===== src/rtl/regfile_wr_arbiter_if.sv =====
// rtl/regfile_wr_arbiter_if.sv - writeback/debug request and register-file write port bundle
interface regfile_wr_arbiter_if #(
  parameter int AW = 5,
  parameter int DW = 32
);
  logic          wb_wen;
  logic [AW-1:0] wb_addr;
  logic [DW-1:0] wb_data;
  logic          wb_stall;
  logic          dbg_valid;
  logic [AW-1:0] dbg_addr;
  logic [DW-1:0] dbg_data;
  logic          dbg_ready;
  logic          init_done;
  logic          rf_wen;
  logic [AW-1:0] rf_addrW;
  logic [DW-1:0] rf_dataW;

  modport master (
    output wb_wen, wb_addr, wb_data, dbg_valid, dbg_addr, dbg_data,
    input  wb_stall, dbg_ready, init_done, rf_wen, rf_addrW, rf_dataW
  );

  modport slave (
    input  wb_wen, wb_addr, wb_data, dbg_valid, dbg_addr, dbg_data,
    output wb_stall, dbg_ready, init_done, rf_wen, rf_addrW, rf_dataW
  );
endinterface


===== src/rtl/regfile_wr_arbiter.sv =====
// rtl/regfile_wr_arbiter.sv - register file write-port owner: clear-on-reset, wb priority, bounded debug wait
module regfile_wr_arbiter #(
  parameter int NREGS       = 32,
  parameter int AW          = 5,
  parameter int DW          = 32,
  parameter int DBG_MAXWAIT = 8
) (
  input  logic                clk,
  input  logic                rst,
  regfile_wr_arbiter_if.slave bus
);

  localparam int SW = $clog2(DBG_MAXWAIT + 1);

  typedef enum logic [1:0] {S_INIT, S_RUN, S_FORCE} state_t;

  state_t        state, state_n;
  logic [AW:0]   cnt, cnt_n;
  logic [SW-1:0] starve, starve_n;
  logic          rf_wen_q, rf_wen_n;
  logic [AW-1:0] rf_addr_q, rf_addr_n;
  logic [DW-1:0] rf_data_q, rf_data_n;
  logic          wb_stall_q;
  logic          init_done_q;
  logic          dbg_ready_c;
  logic          wb_req;

  // A write to x0 is not a real request, so debug may use that slot.
  assign wb_req = bus.wb_wen && (bus.wb_addr != '0);

  always_comb begin
    state_n     = state;
    cnt_n       = cnt;
    starve_n    = starve;
    rf_wen_n    = 1'b0;
    rf_addr_n   = rf_addr_q;
    rf_data_n   = rf_data_q;
    dbg_ready_c = 1'b0;
    case (state)
      S_INIT: begin
        rf_wen_n  = 1'b1;
        rf_addr_n = cnt[AW-1:0];
        rf_data_n = '0;
        cnt_n     = cnt + 1'b1;
        if (cnt == (AW+1)'(NREGS - 1)) state_n = S_RUN;
      end
      S_RUN: begin
        if (wb_req) begin
          rf_wen_n  = 1'b1;
          rf_addr_n = bus.wb_addr;
          rf_data_n = bus.wb_data;
          if (bus.dbg_valid) begin
            starve_n = (starve == SW'(DBG_MAXWAIT)) ? starve : starve + 1'b1;
            if (starve_n == SW'(DBG_MAXWAIT)) state_n = S_FORCE;
          end else begin
            starve_n = '0;
          end
        end else if (bus.dbg_valid) begin
          dbg_ready_c = 1'b1;
          rf_wen_n    = (bus.dbg_addr != '0);
          rf_addr_n   = bus.dbg_addr;
          rf_data_n   = bus.dbg_data;
          starve_n    = '0;
        end else begin
          starve_n = '0;
        end
      end
      S_FORCE: begin
        // The pipeline is stalled this cycle; its held request is served next cycle.
        if (bus.dbg_valid) begin
          dbg_ready_c = 1'b1;
          rf_wen_n    = (bus.dbg_addr != '0);
          rf_addr_n   = bus.dbg_addr;
          rf_data_n   = bus.dbg_data;
        end
        starve_n = '0;
        state_n  = S_RUN;
      end
      default: state_n = S_INIT;
    endcase
  end

  always_ff @(posedge clk) begin
    if (rst) begin
      state       <= S_INIT;
      cnt         <= '0;
      starve      <= '0;
      rf_wen_q    <= 1'b0;
      rf_addr_q   <= '0;
      rf_data_q   <= '0;
      wb_stall_q  <= 1'b1;
      init_done_q <= 1'b0;
    end else begin
      state       <= state_n;
      cnt         <= cnt_n;
      starve      <= starve_n;
      rf_wen_q    <= rf_wen_n;
      rf_addr_q   <= rf_addr_n;
      rf_data_q   <= rf_data_n;
      wb_stall_q  <= (state_n != S_RUN);
      init_done_q <= (state_n != S_INIT);
    end
  end

  assign bus.dbg_ready = dbg_ready_c;
  assign bus.wb_stall  = wb_stall_q;
  assign bus.init_done = init_done_q;
  assign bus.rf_wen    = rf_wen_q;
  assign bus.rf_addrW  = rf_addr_q;
  assign bus.rf_dataW  = rf_data_q;

endmodule


===== src/flat_wrapper.sv =====
// flat-port wrapper written by rule: the top's interface ports become plain ports
module regfile_wr_arbiter_flat 
#(
  parameter int NREGS       = 32,
  parameter int AW          = 5,
  parameter int DW          = 32,
  parameter int DBG_MAXWAIT = 8
)
  (clk, rst, bus_wb_wen, bus_wb_addr, bus_wb_data, bus_dbg_valid, bus_dbg_addr, bus_dbg_data, bus_wb_stall, bus_dbg_ready, bus_init_done, bus_rf_wen, bus_rf_addrW, bus_rf_dataW);
  regfile_wr_arbiter_if #(.AW(AW), .DW(DW)) bus_i ();
  input  logic clk;
  input  logic rst;
  input wire logic [$bits(bus_i.wb_wen)-1:0] bus_wb_wen;
  input wire logic [$bits(bus_i.wb_addr)-1:0] bus_wb_addr;
  input wire logic [$bits(bus_i.wb_data)-1:0] bus_wb_data;
  input wire logic [$bits(bus_i.dbg_valid)-1:0] bus_dbg_valid;
  input wire logic [$bits(bus_i.dbg_addr)-1:0] bus_dbg_addr;
  input wire logic [$bits(bus_i.dbg_data)-1:0] bus_dbg_data;
  output wire logic [$bits(bus_i.wb_stall)-1:0] bus_wb_stall;
  output wire logic [$bits(bus_i.dbg_ready)-1:0] bus_dbg_ready;
  output wire logic [$bits(bus_i.init_done)-1:0] bus_init_done;
  output wire logic [$bits(bus_i.rf_wen)-1:0] bus_rf_wen;
  output wire logic [$bits(bus_i.rf_addrW)-1:0] bus_rf_addrW;
  output wire logic [$bits(bus_i.rf_dataW)-1:0] bus_rf_dataW;
  assign bus_i.wb_wen = bus_wb_wen;
  assign bus_i.wb_addr = bus_wb_addr;
  assign bus_i.wb_data = bus_wb_data;
  assign bus_i.dbg_valid = bus_dbg_valid;
  assign bus_i.dbg_addr = bus_dbg_addr;
  assign bus_i.dbg_data = bus_dbg_data;
  assign bus_wb_stall = bus_i.wb_stall;
  assign bus_dbg_ready = bus_i.dbg_ready;
  assign bus_init_done = bus_i.init_done;
  assign bus_rf_wen = bus_i.rf_wen;
  assign bus_rf_addrW = bus_i.rf_addrW;
  assign bus_rf_dataW = bus_i.rf_dataW;
  regfile_wr_arbiter #(.NREGS(NREGS), .AW(AW), .DW(DW), .DBG_MAXWAIT(DBG_MAXWAIT)) u_core (.clk(clk), .rst(rst), .bus(bus_i));
endmodule

===== config.mk =====
export PLATFORM = asap7
export DESIGN_NAME = regfile_wr_arbiter_flat
export DESIGN_NICKNAME = d
export VERILOG_FILES = /design/src/rtl/regfile_wr_arbiter_if.sv /design/src/rtl/regfile_wr_arbiter.sv /design/src/flat_wrapper.sv
export SDC_FILE = /design/constraint.sdc
export NUM_CORES = 1
export LEC_CHECK = 0
export ABC_AREA = 0
export BUFFER_PORTS_ARGS = -buffer_cell BUFx2_ASAP7_75t_R
export CAP_MARGIN = 0
export CORE_MARGIN = 1.5
export CORE_UTILIZATION = 45
export CORNER = BC
export DETAILED_ROUTE_END_ITERATION = 10
export PLACE_DENSITY_LB_ADDON = 0.1
export SYNTH_ARGS = -nofsm -noshare
export SYNTH_HDL_FRONTEND = slang
export SYNTH_SLANG_ARGS = --single-unit

===== constraint.sdc =====
# times in ps, capacitances in fF
create_clock -name clk -period 310 [get_ports clk]
set_input_delay 0 -clock clk [delete_from_list [all_inputs] [get_ports clk]]
set_output_delay 0 -clock clk [all_outputs]
set_load 2 [all_outputs]

# Yosys cells after proc, flatten, opt, wreduce, memory -nomap -nowiden

Index checks and enable logic that the tools add are counted.
Widths: inputs -> output; s select.

Flip-flop bits (word level): 52
Bits in latches: 0
RAM bits: 0
Memory bits (read-only): 0
Word-level logic and storage cells: 44
Memories: 0

$add $sub $neg: 2
Multiply operators: 0
Divide/modulo/power cells: 0
Order comparisons: 0
Equal/unequal tests: 6
Shift operators: 0
Muxes and demuxes: 21
Bitwise gates (word level): 0
Reduce and logical (&&, ||, !) cells: 7

Operators with widths:

| cell                | number |
|---|---|
| $pmux 32 s3         | 1 |
| $mux 32             | 2 |
| $pmux 5 s3          | 1 |
| $mux 4              | 3 |
| $mux 5              | 2 |
| $reduce_bool 5->1   | 2 |
| $eq 4x4->1 const B  | 2 |
| $mux 2              | 4 |
| $pmux 4 s2          | 1 |
| $add 6x1->6 const B | 1 |
| $eq 6x5->1 const B  | 1 |
| $pmux 2 s3          | 1 |
| $add 4x1->4 const B | 1 |
| $mux 1              | 4 |
| $reduce_bool 2->1   | 2 |
| $pmux 1 s3          | 1 |
| $reduce_bool 3->1   | 1 |
| $eq 2x1->1 const B  | 1 |
| $eq 2x2->1 const B  | 1 |
| $logic_not 2->1     | 1 |
| $ne 2x1->1 const B  | 1 |
| $pmux 1 s2          | 1 |
| $logic_and 1x1->1   | 1 |

# Longest topological paths before layout

Gate-level depths: netlist of the first run.

Word-level depth: 8
Depth in mapped cells: 7

# Least setup slack after synthesis of the first run

No wires, ideal clock.

Kind: flip-flop to flip-flop
From: register u_core.state[1]
To: register u_core.rf_addr_q[3] (netlist: u_core.bus.rf_addrW[3])
Setup time: 15.4 ps
Arrival time: 163.4 ps
Setup slack: 131.2 ps
Stages on the path, launching flop included: 7
Period minus slack after synthesis: 178.8 ps
Cell sequence: DFFHQNx1 > INVx1 > BUFx2 > BUFx2 > OA211x2 > OAI21x1 > AND4x1

Word-level cells in the longest chain between the ends: 2
Elaborated cells between the ends (all ways): 5
Those cells by class: 2 x eq/ne; 1 x mux; 2 x reduce/logical

RTL lines:

| item                                            | line                     | source |
|---|---|---|
| start, declared                                 | regfile_wr_arbiter.sv:17 | `state_t state, state_n;` |
| start signal, assigned                          | regfile_wr_arbiter.sv:94 | `state <= state_n;` |
| $eq 2x2->1 (tied with other cells)              | regfile_wr_arbiter.sv:39 | `case (state)` |
| $pmux 5 s3 or $reduce_bool 3->1 (tied branches) | --                       |  |
| end signal, assigned                            | regfile_wr_arbiter.sv:98 | `rf_addr_q <= rf_addr_n;` |
| end, declared                                   | regfile_wr_arbiter.sv:21 | `logic [AW-1:0] rf_addr_q, rf_addr_n;` |

Several ways; a longest one is shown, not always the timed one.
A chain may end at the register's enable or synchronous reset.

# Worst setup path after layout of the first run

From: register u_core.state[0]
To: output bus_dbg_ready

Word-level cells in the longest chain between the ends: 2
Elaborated cells between the ends (all ways): 3
Those cells by class: 2 x eq/ne; 1 x mux

RTL lines:

| item                                     | line                     | source |
|---|---|---|
| $eq 2x2->1 or $eq 2x1->1 (tied branches) | regfile_wr_arbiter.sv:39 |  |
| $pmux 1 s2 (*)                           | regfile_wr_arbiter.sv:39 |  |
| end, declared                            | flat_wrapper.sv:20       | `output wire logic [$bits(bus_i.dbg_ready)-1:0] bus_dbg_ready;` |

Every way passes the cells marked *; elsewhere a longest branch is shown, timed or not.

==> impl_summary.log, run 1 <==
INFO  metric max-cap-violations = 0
INFO  metric reg2reg_slack = 83 ps
INFO  metric dr.first_iter.drc_count = 97
INFO  metric num-nets-final = 740
INFO  metric worst_ep_arrival_time = 250 ps
INFO  metric worstPathRequired = 310 ps
INFO  metric clockBufferDepth = 2
INFO  metric critPathLaunchType = flop
INFO  metric r2r_end = u_core.bus.rf_dataW[7]$_SDFFE_PP0P_
INFO  metric power.switching_fraction = 0.252
INFO  metric grt_first_pass_wirelength = 2280 µm
INFO  metric synthesis.yosys.warnings = 1
INFO  metric slew_viol_final = 0
INFO  metric cts_sinks = 52
INFO  metric grt_max_degree = 41
INFO  metric power_frac_clock = 0.346
INFO  metric cts_post_setup_buffers_inserted = 0
INFO  metric fillers = 705
INFO  metric areaGrowthSynthToFinish = 25.6%
INFO  metric wire_per_inst = 1.96 µm
INFO  metric fp.dieArea = 202 µm²
INFO  metric first_global_vias = 4917
INFO  metric crit-reg2reg-launch = u_core.state[1]$_SDFF_PP0_
INFO  metric grt_use_total = 0.0881
INFO  metric h_tree_levels = 2
INFO  metric synthesized_instance_count = 508
INFO  metric synth.net_count = 586
INFO  metric critPathMaxFanout = 13
INFO  metric cellPowerDensity = 8060 nW/µm²
INFO  metric post-route-period-util = 0.805
INFO  metric setup.worst_path.end = bus_dbg_ready
INFO  metric drc_errors = 0
INFO  metric gr-total-overflow = 0
INFO  metric result_of_the_run = completed
INFO  metric ir_drop = 0.0101 V
INFO  metric cts.clk_slew.worst_paths = 23 ps
INFO  metric worst-slew-pin-transition = 123 ps
INFO  metric hold_slack = 0.647 ps
INFO  metric worstSetupStartpoint = u_core.state[0]$_SDFF_PP0_
INFO  metric grt_setup_unrepaired = no
INFO  metric yosys.cell_types.count = 29
INFO  metric comb_power_share = 0.205
INFO  metric hold_start = bus_wb_data[10]
INFO  metric tns = 0 ps
INFO  metric setup.worst_path.class = reg2out
INFO  metric worstSetupEndpointType = primary output
INFO  metric vias = 5118
INFO  metric io_buffer_count = 118
INFO  metric initial_util = 0.456
INFO  metric clock_latency = 47 ps
INFO  metric numCtsBuffers = 5
INFO  metric dr.pass1.iters = 5
INFO  metric fp.coreArea = 124 µm²
INFO  metric p_sw = 144 µW
INFO  metric detail_route.wirelength = 1460 µm
INFO  metric dp_hpwl = 1020 µm
INFO  metric sequentialPowerShare = 0.449
INFO  metric final-setup-viol-count = 0
INFO  metric slew_headroom = 0.615
INFO  metric ctsHoldBuffers = 61
INFO  metric die_w = 14.2 µm
INFO  metric cts-resized-gates = 0
INFO  metric cts_tree = done
INFO  metric post_drt_via_cell_ratio = 6.87
INFO  metric synthesis.area_per_instance = 0.111 µm²
INFO  metric max_freq = 4010 MHz
INFO  metric detailed_place.area = 64.9 µm²
INFO  metric detail-route-antenna-nets = 0
INFO  metric worst_hold_path_type = in2reg
INFO  metric number_of_rows_created_at_floorplan = 41
INFO  metric ios = 119
INFO  metric power.leakage = 0.0519 µW
INFO  metric ff2ff_path_depth = 4
INFO  metric worst_clock_skew = 2.44 ps
INFO  metric finalInstanceArea = 70.9 µm²
INFO  metric hold_viol_final = 0
INFO  metric timing.final.crit_period = 250 ps
INFO  metric syn_area = 56.4 µm²
INFO  metric post_route_cells_drive_above_1_share = 0.584
INFO  metric dieHeight = 14.2 µm
INFO  metric ys_ff_latch = 52
INFO  metric gpl.final_weighted_congestion = 0.549
INFO  metric clockRootBuffer = BUFx4_ASAP7_75t_R
INFO  metric cellInternalPower = 427 µW
INFO  metric insertedDiodeCount = 0
INFO  metric synth_sequential_area_ratio = 0.269
[flip-flops by register name (all words and copies together) (netlist names)]
name                  count
u_core.bus.wb_stall       1
u_core.state              2
u_core.bus.init_done      1
u_core.starve             4
u_core.cnt                6
u_core.bus.rf_wen         1
u_core.bus.rf_addrW       5
u_core.bus.rf_dataW      32
[cell usage after synthesis]
master | n | area, µm²
AO21x1_ASAP7_75t_R | 6 | 0.525
BUFx6f_ASAP7_75t_R | 1 | 0.146
NOR2x1_ASAP7_75t_R | 38 | 3.32
INVx1_ASAP7_75t_R | 51 | 2.23
AOI21x1_ASAP7_75t_R | 1 | 0.117
XOR2x2_ASAP7_75t_R | 1 | 0.160
XNOR2x2_ASAP7_75t_R | 3 | 0.481
NAND2x1_ASAP7_75t_R | 16 | 1.40
OAI21x1_ASAP7_75t_R | 9 | 1.05
AOI22x1_ASAP7_75t_R | 1 | 0.146
AO31x2_ASAP7_75t_R | 1 | 0.233
BUFx3_ASAP7_75t_R | 8 | 0.700
OA21x2_ASAP7_75t_R | 100 | 10.2
NOR3x1_ASAP7_75t_R | 1 | 0.160
OR2x2_ASAP7_75t_R | 4 | 0.350
OA211x2_ASAP7_75t_R | 34 | 3.97
AND2x2_ASAP7_75t_R | 41 | 3.59
OA222x2_ASAP7_75t_R | 2 | 0.350
BUFx4f_ASAP7_75t_R | 1 | 0.117
AND4x1_ASAP7_75t_R | 11 | 1.12
BUFx2_ASAP7_75t_R | 34 | 2.48
NAND2x2_ASAP7_75t_R | 1 | 0.146
AO221x1_ASAP7_75t_R | 1 | 0.146
OR4x1_ASAP7_75t_R | 6 | 0.612
AND3x1_ASAP7_75t_R | 7 | 0.612
OR5x1_ASAP7_75t_R | 3 | 0.350
DFFHQNx1_ASAP7_75t_R | 52 | 15.2
AND5x1_ASAP7_75t_R | 3 | 0.350
OR3x1_ASAP7_75t_R | 71 | 6.21
[critical path, stage by stage, from the launching register on]
cell                  delay (ps)
DFFHQNx1_ASAP7_75t_R          56
INVx1_ASAP7_75t_R             40
NAND2x1_ASAP7_75t_R           55
NOR2x1_ASAP7_75t_R            15
OA21x2_ASAP7_75t_R            19
BUFx2_ASAP7_75t_R             15
[stage by stage]
| step | worst slack, ps | util | total power, µW | cells |
|---|---|---|---|---|
| after floorplan | 131 | - | 339 | 508 |
| after global placement | 89.8 | 0.524 | 366 | 672 |
| after detailed placement | 88.5 | 0.524 | 367 | 672 |
| after CTS | 58.9 | 0.570 | 571 | 741 |
| after global routing | 49.5 | 0.573 | 584 | 745 |
| final | 60.4 | 0.573 | 571 | 745 |
[cell families (layout without fill, tap and decap cells)]
kind of cell	count (synthesis)	count (layout)	synth area share
xor+xnor	4	4	0.0114
buf+inv	95	250	0.100
flops	52	52	0.269
simple gates	202	202	0.323
compound gates	155	155	0.297
[final cells by class]
type                    count  area (µm²)  area share
multi-input cells         361        35.6       0.502
clock inverters             1      0.0729     0.00103
repair buffers            191        14.2       0.201
flip-flops and latches     52        15.2       0.214
inverters                  51        2.25      0.0317
clock buffers               7        1.18      0.0167
well taps                  82        2.39      0.0337
[routing by layer]
layer / global-route usage / wire length (µm) / share of wire
M7: 0 / 0 / 0
M6: 0 / 0 / 0
M5: 0.0324 / 82 / 0.056
M4: 0.0339 / 143 / 0.098
M3: 0.177 / 693 / 0.47
M2: 0.187 / 544 / 0.37
[worst min-delay path by stage]
| stage | slack, ps | end | depth (start not counted) |
|---|---|---|---|
| 2_1_floorplan | -4 | u_core.cnt[1]$_SDFFE_PP0P_ | 1 |
| 3_3_place_gp | 11 | u_core.cnt[1]$_SDFFE_PP0P_ | 2 |
| 3_5_place_dp | 10 | u_core.cnt[1]$_SDFFE_PP0P_ | 2 |
| 4_1_cts | 0.01 | u_core.bus.rf_dataW[27]$_SDFFE_PP0P_ | 4 |
| 5_1_grt | 0.1 | u_core.bus.rf_dataW[12]$_SDFFE_PP0P_ | 4 |
| 6_report | 0.6 | u_core.bus.rf_dataW[10]$_SDFFE_PP0P_ | 4 |
[cells in the final DEF (no fill, tap or decap), types with 3 or more instances in the layout]
cell / synthesis / final
AND2x2_ASAP7_75t_R: 41 / 41
AND3x1_ASAP7_75t_R: 7 / 7
AND4x1_ASAP7_75t_R: 11 / 11
AND5x1_ASAP7_75t_R: 3 / 3
AO21x1_ASAP7_75t_R: 6 / 6
BUFx2_ASAP7_75t_R: 34 / 183
BUFx3_ASAP7_75t_R: 8 / 5
BUFx4_ASAP7_75t_R: 0 / 5
BUFx6f_ASAP7_75t_R: 1 / 3
DFFHQNx1_ASAP7_75t_R: 52 / 52
INVx1_ASAP7_75t_R: 51 / 50
NAND2x1_ASAP7_75t_R: 16 / 16
NOR2x1_ASAP7_75t_R: 38 / 38
OA211x2_ASAP7_75t_R: 34 / 34
OA21x2_ASAP7_75t_R: 100 / 100
OAI21x1_ASAP7_75t_R: 9 / 9
OR2x2_ASAP7_75t_R: 4 / 4
OR3x1_ASAP7_75t_R: 71 / 71
OR4x1_ASAP7_75t_R: 6 / 6
OR5x1_ASAP7_75t_R: 3 / 3
XNOR2x2_ASAP7_75t_R: 3 / 3
[power groups by stage]
stage / sequential [µW] / clock [µW] / combinational (µW)
final: 257 / 198 / 117
after global routing: 257 / 205 / 122
after CTS: 257 / 199 / 116
after detailed placement: 267 / 0 / 100
after global placement: 267 / 0 / 99.3
after floorplan: 265 / 0 / 73.3
(Power assumes the default switching activity.)
==> run 2, diff against run 1 <==
--- a/config.mk
+++ b/config.mk
@@ -5,7 +5,7 @@
 export SDC_FILE = /design/constraint.sdc
 export NUM_CORES = 1
 export LEC_CHECK = 0
-export ABC_AREA = 0
+export ABC_AREA = 1
 export BUFFER_PORTS_ARGS = -buffer_cell BUFx2_ASAP7_75t_R
 export CAP_MARGIN = 0
 export CORE_MARGIN = 1.5
==> constraint.sdc (replaced) <==
# times in ps, capacitances in fF
create_clock -name clk -period 232 [get_ports clk]
set_input_delay 0 -clock clk [delete_from_list [all_inputs] [get_ports clk]]
set_output_delay 0 -clock clk [all_outputs]
set_load 2 [all_outputs]
==> run 2 against run 1 <==
  * Synthesized cell count fell by 15%
  * Via count decreased by 6.7%
  * Global-route usage is 0.60 points lower
  * Flip-flop and latch count stayed put
  * Register-to-register slack lost 72 ps
  * Worst setup slack got worse by 50 ps
  * Sequential power is 33% higher
  * Largest cell class unchanged
  * Largest power group unchanged
  * Highest routed layer unchanged
==> impl_summary.log, run 2 <==
INFO  metric power.switching_fraction = 0.254 (+0.00201)
INFO  metric hold_start = rst
INFO  metric areaGrowthSynthToFinish = 48.6%
INFO  metric num-nets-final = 806 (+8.9%)
INFO  metric worstSetupEndpointType = flop
INFO  metric min_path_cells = 6 (+2)
INFO  metric ir_drop = 0.00415 V (-59%)
INFO  metric ys_ff_latch = 52 (unchanged)
INFO  metric post_drt_via_cell_ratio = 5.93 (-14%)
INFO  metric cellInternalPower = 522 µW (+22%)
INFO  metric io_buffer_count = 118 (unchanged)
INFO  metric gr-total-overflow = 0 (unchanged)
INFO  metric cp_slowest_stage_delay = 64 ps (+8 ps)
INFO  metric largest_register_ffs = 32 (unchanged)
INFO  metric wire_per_inst = 1.62 µm (-18%)
INFO  metric gpl.final_weighted_congestion = 0.507 (-7.6%)
INFO  metric final_cell_mix = BUFx2_ASAP7_75t_R, AO21x1_ASAP7_75t_R, AOI21x1_ASAP7_75t_R
INFO  metric drc_errors = 0 (unchanged)
INFO  metric combinational_family_with_the_most_area_after_synthesis = compound AO/OA/AOI/OAI gates
INFO  metric synth_top_flop_cell = DFFHQNx1_ASAP7_75t_R
INFO  metric count_of_buffer_and_inverter_cells_on_the_critical_path = 3 (+1)
INFO  metric cts_post_setup_buffers_inserted = 0 (unchanged)
INFO  metric synth-simple-area-share = 0.212 (-0.111)
INFO  metric synthesis.area_per_instance = 0.114 µm² (+2.7%)
INFO  metric crit_slowest_cell = DFFHQNx1_ASAP7_75t_R
INFO  metric vias = 4777 (-6.7%)
INFO  metric worst_hold_end = u_core.starve[0]$_SDFFE_PP0P_
INFO  metric synth-async-reset-ratio = 0 (unchanged)
INFO  metric compound_gate_portion_of_the_synthesized_area = 0.367 (+0.0706)
INFO  metric route.m3.wl = 616 µm (-11%)
INFO  metric yosys.cell_types.count = 24 (-17%)
INFO  metric comb_power_share = 0.209 (+0.004)
INFO  metric dr.first_iter.drc_count = 102 (+5.2%)
INFO  metric worst_hold_path_type = in2reg
INFO  metric final-setup-viol-count = 0 (unchanged)
INFO  metric power_frac_clock = 0.304 (-0.042)
INFO  metric ctsHoldBuffers = 124 (+100%)
INFO  metric clock_latency = 45 ps (-2 ps)
INFO  metric max_freq = 4520 MHz
INFO  metric detail-route-antenna-nets = 0 (unchanged)
INFO  metric final_common_cell = BUFx2_ASAP7_75t_R
INFO  metric dp_hpwl = 857 µm (-16%)
INFO  metric crit-reg2reg-launch = u_core.state[0]$_SDFF_PP0_
INFO  metric post_synth_fa_ha_maj_area_fraction = 0 (unchanged)
INFO  metric reg2reg_slack = 11 ps (-72 ps)
INFO  metric slew_headroom = 0.664 (+0.0490)
INFO  metric area_contributors_post_synth = DFFHQNx1_ASAP7_75t_R, AOI21x1_ASAP7_75t_R, AO21x1_ASAP7_75t_R
INFO  metric worst_path_most_repeated_cell = AOI21x1_ASAP7_75t_R
INFO  metric worst_ep_arrival_time = 267 ps (+17 ps)
INFO  metric critPathMaxFanout = 36 (+23)
INFO  metric syn_area = 49.3 µm² (-13%)
INFO  metric slew_viol_final = 0 (unchanged)
INFO  metric detail_route.wirelength = 1300 µm (-11%)
INFO  metric cts-resized-gates = 0 (unchanged)
INFO  metric sequentialPowerShare = 0.487 (+0.038)
INFO  metric first_global_vias = 4375 (-11%)
INFO  metric worst-slew-pin-transition = 107 ps (-15.7 ps)
INFO  metric dieHeight = 13.5 µm (-5.2%)
INFO  metric ios = 119 (unchanged)
INFO  metric synth_common_cells = AO21x1_ASAP7_75t_R, AOI21x1_ASAP7_75t_R, INVx1_ASAP7_75t_R, DFFHQNx1_ASAP7_75t_R, NOR2x1_ASAP7_75t_R
INFO  metric initial_util = 0.461 (+0.00475)
INFO  metric clockRootBuffer = BUFx2_ASAP7_75t_R
INFO  metric post_route_cells_drive_above_1_share = 0.483 (-0.101)
INFO  metric detailroute.wirelength.m4 = 117 µm (-18%)
INFO  metric grt_first_pass_wirelength = 2000 µm (-12%)
INFO  metric critPathLaunchType = flop
INFO  metric fp.dieArea = 181 µm² (-10%)
INFO  metric h_tree_levels = 2 (unchanged)
INFO  metric synth_largest_type_area_fraction = 0.308 (+0.0390)
INFO  metric cts_tree = done
INFO  metric dr.pass1.iters = 3 (-2)
INFO  metric cpLargestDelayFamily = flip-flops
INFO  metric hold_viol_final = 0 (unchanged)
INFO  metric max-cap-violations = 0 (unchanged)
INFO  metric grt_use_total = 0.0821 (-0.00600)
INFO  metric insertedDiodeCount = 0 (unchanged)
INFO  metric finish.utilization = 0.685 (+0.112)
INFO  metric synthDominantAreaCellType = DFFHQNx1_ASAP7_75t_R
INFO  metric synthesis.yosys.warnings = 1 (unchanged)
INFO  metric p_sw = 177 µW (+23%)
INFO  metric worst_clock_skew = 5.16 ps (+2.71 ps)
INFO  metric critical_path_cell_by_cell = INVx2 -> NOR2x2 -> AOI21x1 -> INVx5 -> NAND2x1 -> AOI21x1 -> BUFx2
INFO  metric post-route-period-util = 0.954
INFO  metric ff2ff_path_depth = 7 (+3)
INFO  metric drt-m2-wl = 487 µm (-10%)
INFO  metric power.leakage = 0.0486 µW (-6.3%)
INFO  metric r2r_end = u_core.bus.rf_dataW[25]$_SDFFE_PP0P_
INFO  metric worstPathRequired = 277 ps (-33 ps)
INFO  metric setup.worst_path.class = reg2reg
INFO  metric synthesized_instance_count = 432 (-15%)
INFO  metric synth.most_common_cell = AO21x1_ASAP7_75t_R
INFO  metric cts.clk_slew.worst_paths = 37 ps (+14 ps)
INFO  metric report.power.total = 699 µW (+22%)
INFO  metric number_of_rows_created_at_floorplan = 38 (-7.3%)
INFO  metric post_synth_xor_area_fraction = 0 (-0.0114)
INFO  metric cts_sinks = 52 (unchanged)
INFO  metric maxUsedRoutingLayer = M5
INFO  metric timing.final.crit_period = 221 ps
INFO  metric die_w = 13.5 µm (-5.2%)
INFO  metric result_of_the_run = completed
INFO  metric grt_max_degree = 45 (+9.8%)
INFO  metric fp.coreArea = 107 µm² (-14%)
INFO  metric numCtsBuffers = 5 (unchanged)
INFO  metric cellPowerDensity = 9550 nW/µm² (+18%)
INFO  metric clockBufferDepth = 2 (unchanged)
INFO  metric hold_slack = 4.39 ps (+3.75 ps)
INFO  metric synth.net_count = 510 (-13%)
INFO  metric synth_sequential_area_ratio = 0.308 (+0.0390)
==> run 2: changes by cell type in the layout (fill, tap and decap cells not counted), moves of 5 or more <==
| cell | before | now |
|---|---|---|
| AND2x2_ASAP7_75t_R | 41 | 4 |
| AND4x1_ASAP7_75t_R | 11 | 1 |
| AO21x1_ASAP7_75t_R | 6 | 85 |
| AOI21x1_ASAP7_75t_R | 1 | 80 |
| BUFx2_ASAP7_75t_R | 183 | 316 |
| BUFx4_ASAP7_75t_R | 5 | 0 |
| NAND2x1_ASAP7_75t_R | 16 | 41 |
| NOR2x1_ASAP7_75t_R | 38 | 51 |
| OA211x2_ASAP7_75t_R | 34 | 2 |
| OA21x2_ASAP7_75t_R | 100 | 5 |
| OAI21x1_ASAP7_75t_R | 9 | 2 |
| OR3x1_ASAP7_75t_R | 71 | 1 |
| OR4x1_ASAP7_75t_R | 6 | 1 |
==> run 2: logic make-up (layout without fill, tap and decap cells) <==
family / Yosys count / count (layout)
AO/OA/AOI/OAI: 176 / 176
AND/OR/NAND/NOR: 114 / 114
buffers and inverters: 90 / 387
flip-flops: 52 / 52
==> run 2: final cells by class <==
class,count,area [µm²]
clock buffer,8,0.948
sequential,52,15.2
timing repair buffer,319,23.5
fill,572,33.7
inverter,60,2.76
tap,76,2.22
multi-input combinational,290,28.6
==> run 2: worst min-delay path: cells and delay by family <==
| kind | cells | cell delay (ps) |
|---|---|---|
| buf+inv | 4 | 48 |
| compound gates | 2 | 14 |
==> run 2: metal layers <==
layer  GRT usage  vias to the layer above
M2         0.185                     2467
M1             -                     1989
M7             0                        -
M4        0.0267                       68
M6             0                        0
M3         0.160                      253
M5        0.0283                        0
==> run 2: worst max path at each step <==
stage | startpoint | end | slack (ps) | cells past startpoint
after floorplan | u_core.state[1]$_SDFF_PP0_ | u_core.bus.rf_dataW[17]$_SDFFE_PP0P_ | 67 | 8
after global placement | u_core.state[0]$_SDFF_PP0_ | u_core.bus.rf_dataW[8]$_SDFFE_PP0P_ | 38 | 6
after detailed placement | u_core.state[0]$_SDFF_PP0_ | u_core.bus.rf_dataW[18]$_SDFFE_PP0P_ | 33 | 6
after CTS | u_core.state[1]$_SDFF_PP0_ | u_core.bus.rf_dataW[18]$_SDFFE_PP0P_ | 21 | 9
after global routing | u_core.state[0]$_SDFF_PP0_ | u_core.bus.rf_dataW[22]$_SDFFE_PP0P_ | -0.6 | 7
final | u_core.state[0]$_SDFF_PP0_ | u_core.bus.rf_dataW[25]$_SDFFE_PP0P_ | 11 | 7
==> run 2: metrics by stage <==
step / setup slack [ps] / instance area (µm²) / cells / TNS (ps)
2_1_floorplan: 67.0 / 49.3 / 432 / 0
3_3_place_gp: 38.5 / 58.2 / 604 / 0
3_5_place_dp: 32.9 / 58.2 / 604 / 0
4_1_cts: 21.1 / 68.2 / 736 / 0
5_1_grt: -0.558 / 73.2 / 805 / -0.558
6_report: 10.6 / 73.2 / 805 / 0
==> run 2: power groups by stage <==
stage / Combinational (µW) / Clock [µW] / Sequential (µW)
3_5_place_dp: 100 / 0 / 354
6_report: 146 / 212 / 341
4_1_cts: 124 / 214 / 341
5_1_grt: 153 / 223 / 341
2_1_floorplan: 61.5 / 0 / 354
3_3_place_gp: 99.9 / 0 / 354
==> run 3, diff against run 2 <==
--- a/config.mk
+++ b/config.mk
@@ -12,7 +12,7 @@
 export CORE_UTILIZATION = 45
 export CORNER = BC
 export DETAILED_ROUTE_END_ITERATION = 10
-export PLACE_DENSITY_LB_ADDON = 0.1
+export PLACE_DENSITY_LB_ADDON = 0.2
 export SYNTH_ARGS = -nofsm -noshare
 export SYNTH_HDL_FRONTEND = slang
 export SYNTH_SLANG_ARGS = --single-unit
==> run 3 against run 2 <==
  * Combinational power about the same
  * Die area is the same
  * Sequential power about the same
  * Power is 5.8% lower
  * Final cell count is the same
  * Sequential share of layout area is 0.062 points higher
  * Clock power down 19%
  * Worst hold slack improved by 0.74 ps
  * Global-route usage is 0.23 points higher
  * First-iteration DRC count grew 4.9%
  * Core utilization decreased by 0.20 points
==> impl_summary.log, run 3 (synthesis results as in run 2) <==
INFO  metric crit_slowest_cell = DFFHQNx1_ASAP7_75t_R
INFO  metric final-setup-viol-count = 0 (unchanged)
INFO  metric worst-slew-pin-transition = 105 ps (-2.47 ps)
INFO  metric route.m3.wl = 688 µm (+12%)
INFO  metric hold_slack = 5.14 ps (+0.742 ps)
INFO  metric dr.first_iter.drc_count = 107 (+4.9%)
INFO  metric detail_route.wirelength = 1320 µm (+1.5%)
INFO  metric critPathMaxFanout = 28 (-22%)
INFO  metric power.leakage = 0.0484 µW (-0.54%)
INFO  metric largest_register_ffs = 32 (unchanged)
INFO  metric post_drt_via_cell_ratio = 5.98 (+0.75%)
INFO  metric slew_headroom = 0.672 (+0.00773)
INFO  metric cts.clk_slew.worst_paths = 33 ps (-4 ps)
INFO  metric io_buffer_count = 118 (unchanged)
INFO  metric multiInputGateArea = 28.6 µm² (unchanged)
INFO  metric areaGrowthSynthToFinish = 48.2%
INFO  metric worstPathRequired = 268 ps (-9 ps)
INFO  metric grt_use_total = 0.0844 (+0.00225)
INFO  metric initial_util = 0.461 (unchanged)
INFO  metric grt_first_pass_wirelength = 2050 µm (+2.4%)
INFO  metric cts_post_setup_buffers_inserted = 0 (unchanged)
INFO  metric worst_ep_arrival_time = 258 ps (-9 ps)
INFO  metric clockRootBuffer = BUFx2_ASAP7_75t_R
INFO  metric hold_viol_final = 0 (unchanged)
INFO  metric worst_clock_skew = 4.38 ps (-0.778 ps)
INFO  metric ios = 119 (unchanged)
INFO  metric dp_hpwl = 869 µm (+1.4%)
INFO  metric cts_tree = done
INFO  metric gr-total-overflow = 0 (unchanged)
INFO  metric max-cap-violations = 0 (unchanged)
INFO  metric fillers = 581 (+1.6%)
INFO  metric num-nets-final = 807 (+0.12%)
INFO  metric worstSetupEndpointType = flop
INFO  metric cellPowerDensity = 9020 nW/µm² (-5.5%)
INFO  metric first_global_vias = 4624 (+5.7%)
INFO  metric slew_viol_final = 0 (unchanged)
INFO  metric ir_drop = 0.00461 V (+11%)
INFO  metric worst_hold_path_type = in2reg
INFO  metric drt-m2-wl = 444 µm (-8.8%)
INFO  metric dr.pass1.iters = 2 (-1)
INFO  metric critical_path_cell_by_cell = INVx2 -> NOR2x2 -> INVx1 -> NOR2x1 -> BUFx6f -> AOI21x1 -> BUFx2 -> AOI21x1 -> BUFx2
INFO  metric tns = 0 ps (unchanged)
INFO  metric setup.worst_path.class = reg2reg
INFO  metric report.power.total = 658 µW (-5.8%)
INFO  metric cts_sinks = 52 (unchanged)
INFO  metric result_of_the_run = completed
INFO  metric fp.dieArea = 181 µm² (unchanged)
INFO  metric drc_errors = 0 (unchanged)
INFO  metric h_tree_levels = 2 (unchanged)
INFO  metric post-route-period-util = 0.955 (about the same)
INFO  metric numCtsBuffers = 5 (unchanged)
INFO  metric critPathLaunchType = flop
INFO  metric regArea = 15.2 µm² (unchanged)
INFO  metric number_of_rows_created_at_floorplan = 38 (unchanged)
INFO  metric die_w = 13.5 µm (unchanged)
INFO  metric grt_max_degree = 61 (+36%)
INFO  metric grt_setup_unrepaired = no
INFO  metric dieHeight = 13.5 µm (unchanged)
INFO  metric cts-resized-gates = 0 (unchanged)
INFO  metric clockBufferDepth = 2 (unchanged)
INFO  metric detail-route-antenna-nets = 0 (unchanged)
INFO  metric gpl.final_weighted_congestion = 0.532 (+4.9%)
INFO  metric cp_slowest_stage_delay = 62 ps (-2 ps)
INFO  metric final_common_cell = BUFx2_ASAP7_75t_R
INFO  metric detailroute.wirelength.m4 = 106 µm (-9.4%)
INFO  metric wire_per_inst = 1.64 µm (+1.5%)
INFO  metric final_cell_mix = BUFx2_ASAP7_75t_R, AO21x1_ASAP7_75t_R, AOI21x1_ASAP7_75t_R
INFO  metric fp.coreArea = 107 µm² (unchanged)
INFO  metric clock_latency = 43 ps (-2 ps)
INFO  metric insertedDiodeCount = 0 (unchanged)
INFO  metric post_route_cells_drive_above_1_share = 0.483 (unchanged)
INFO  metric vias = 4813 (+0.75%)
INFO  metric max_freq = 4510 MHz (about the same)
INFO  metric timing.final.crit_period = 222 ps (+0.209 ps)
[run 3: changes by cell type in the layout (fill, tap and decap cells not counted)]
cell / previous run / this run
BUFx12_ASAP7_75t_R: 2 / 1
BUFx4f_ASAP7_75t_R: 1 / 0
BUFx2_ASAP7_75t_R: 316 / 319
BUFx3_ASAP7_75t_R: 5 / 4
[run 3: worst paths after layout]
check             cells after the start                                  end  slack (ps)                     startpoint
hold / removal                        4           u_core.cnt[5]$_SDFFE_PP0P_           5                            rst
hold reg to reg                       1        u_core.starve[0]$_SDFFE_PP0P_          46  u_core.starve[0]$_SDFFE_PP0P_
setup / recovery                      9  u_core.bus.rf_dataW[0]$_SDFFE_PP0P_          10     u_core.state[1]$_SDFF_PP0_
setup reg to reg                      9  u_core.bus.rf_dataW[0]$_SDFFE_PP0P_          10     u_core.state[1]$_SDFF_PP0_
[run 3: timing repair]
action | 4_1_cts | 5_1_grt
setup endpoints to repair | 0 | 0
hold buffers | 124 | 71
endpoints found under the hold margin | 46 | 46
[run 3: worst max-delay path: cells and delay by family, from the launching register on]
kind	cells	cell delay, ps
simple gates	2	28
flops	1	62
compound gates	2	19
buf+inv	5	87
[run 3: power breakdown]
part,switching [µW],leakage (µW),internal [µW]
Sequential,1.98,0.00851,339
Combinational,62.5,0.0394,83.9
Clock,107,0.000489,64.4
[run 3: through the flow]
stage,std cells,cell area [µm²],setup WS (ps),util
after global routing,805,73.0,9.16,0.683
final,805,73.0,10.4,0.683
after detailed placement,603,58.1,33.3,0.544
after floorplan,432,49.3,67.0,-
after CTS,734,67.8,20.1,0.634
after global placement,603,58.1,37.5,0.544
[run 3: final cells by class]
class                   count  area share
repair buffers            320       0.323
flip-flops and latches     52       0.208
multi-input cells         290       0.392
clock buffers               7     0.00919
inverters                  60      0.0377
well taps                  76      0.0304
[run 3: layer usage]
layer	part of all wire	global-route usage	vias up
M1	-	-	1990
M2	0.34	0.169	2470
M3	0.52	0.180	266
M4	0.080	0.0238	87
M5	0.063	0.0362	0
M6	0	0	0
M7	0	0	-
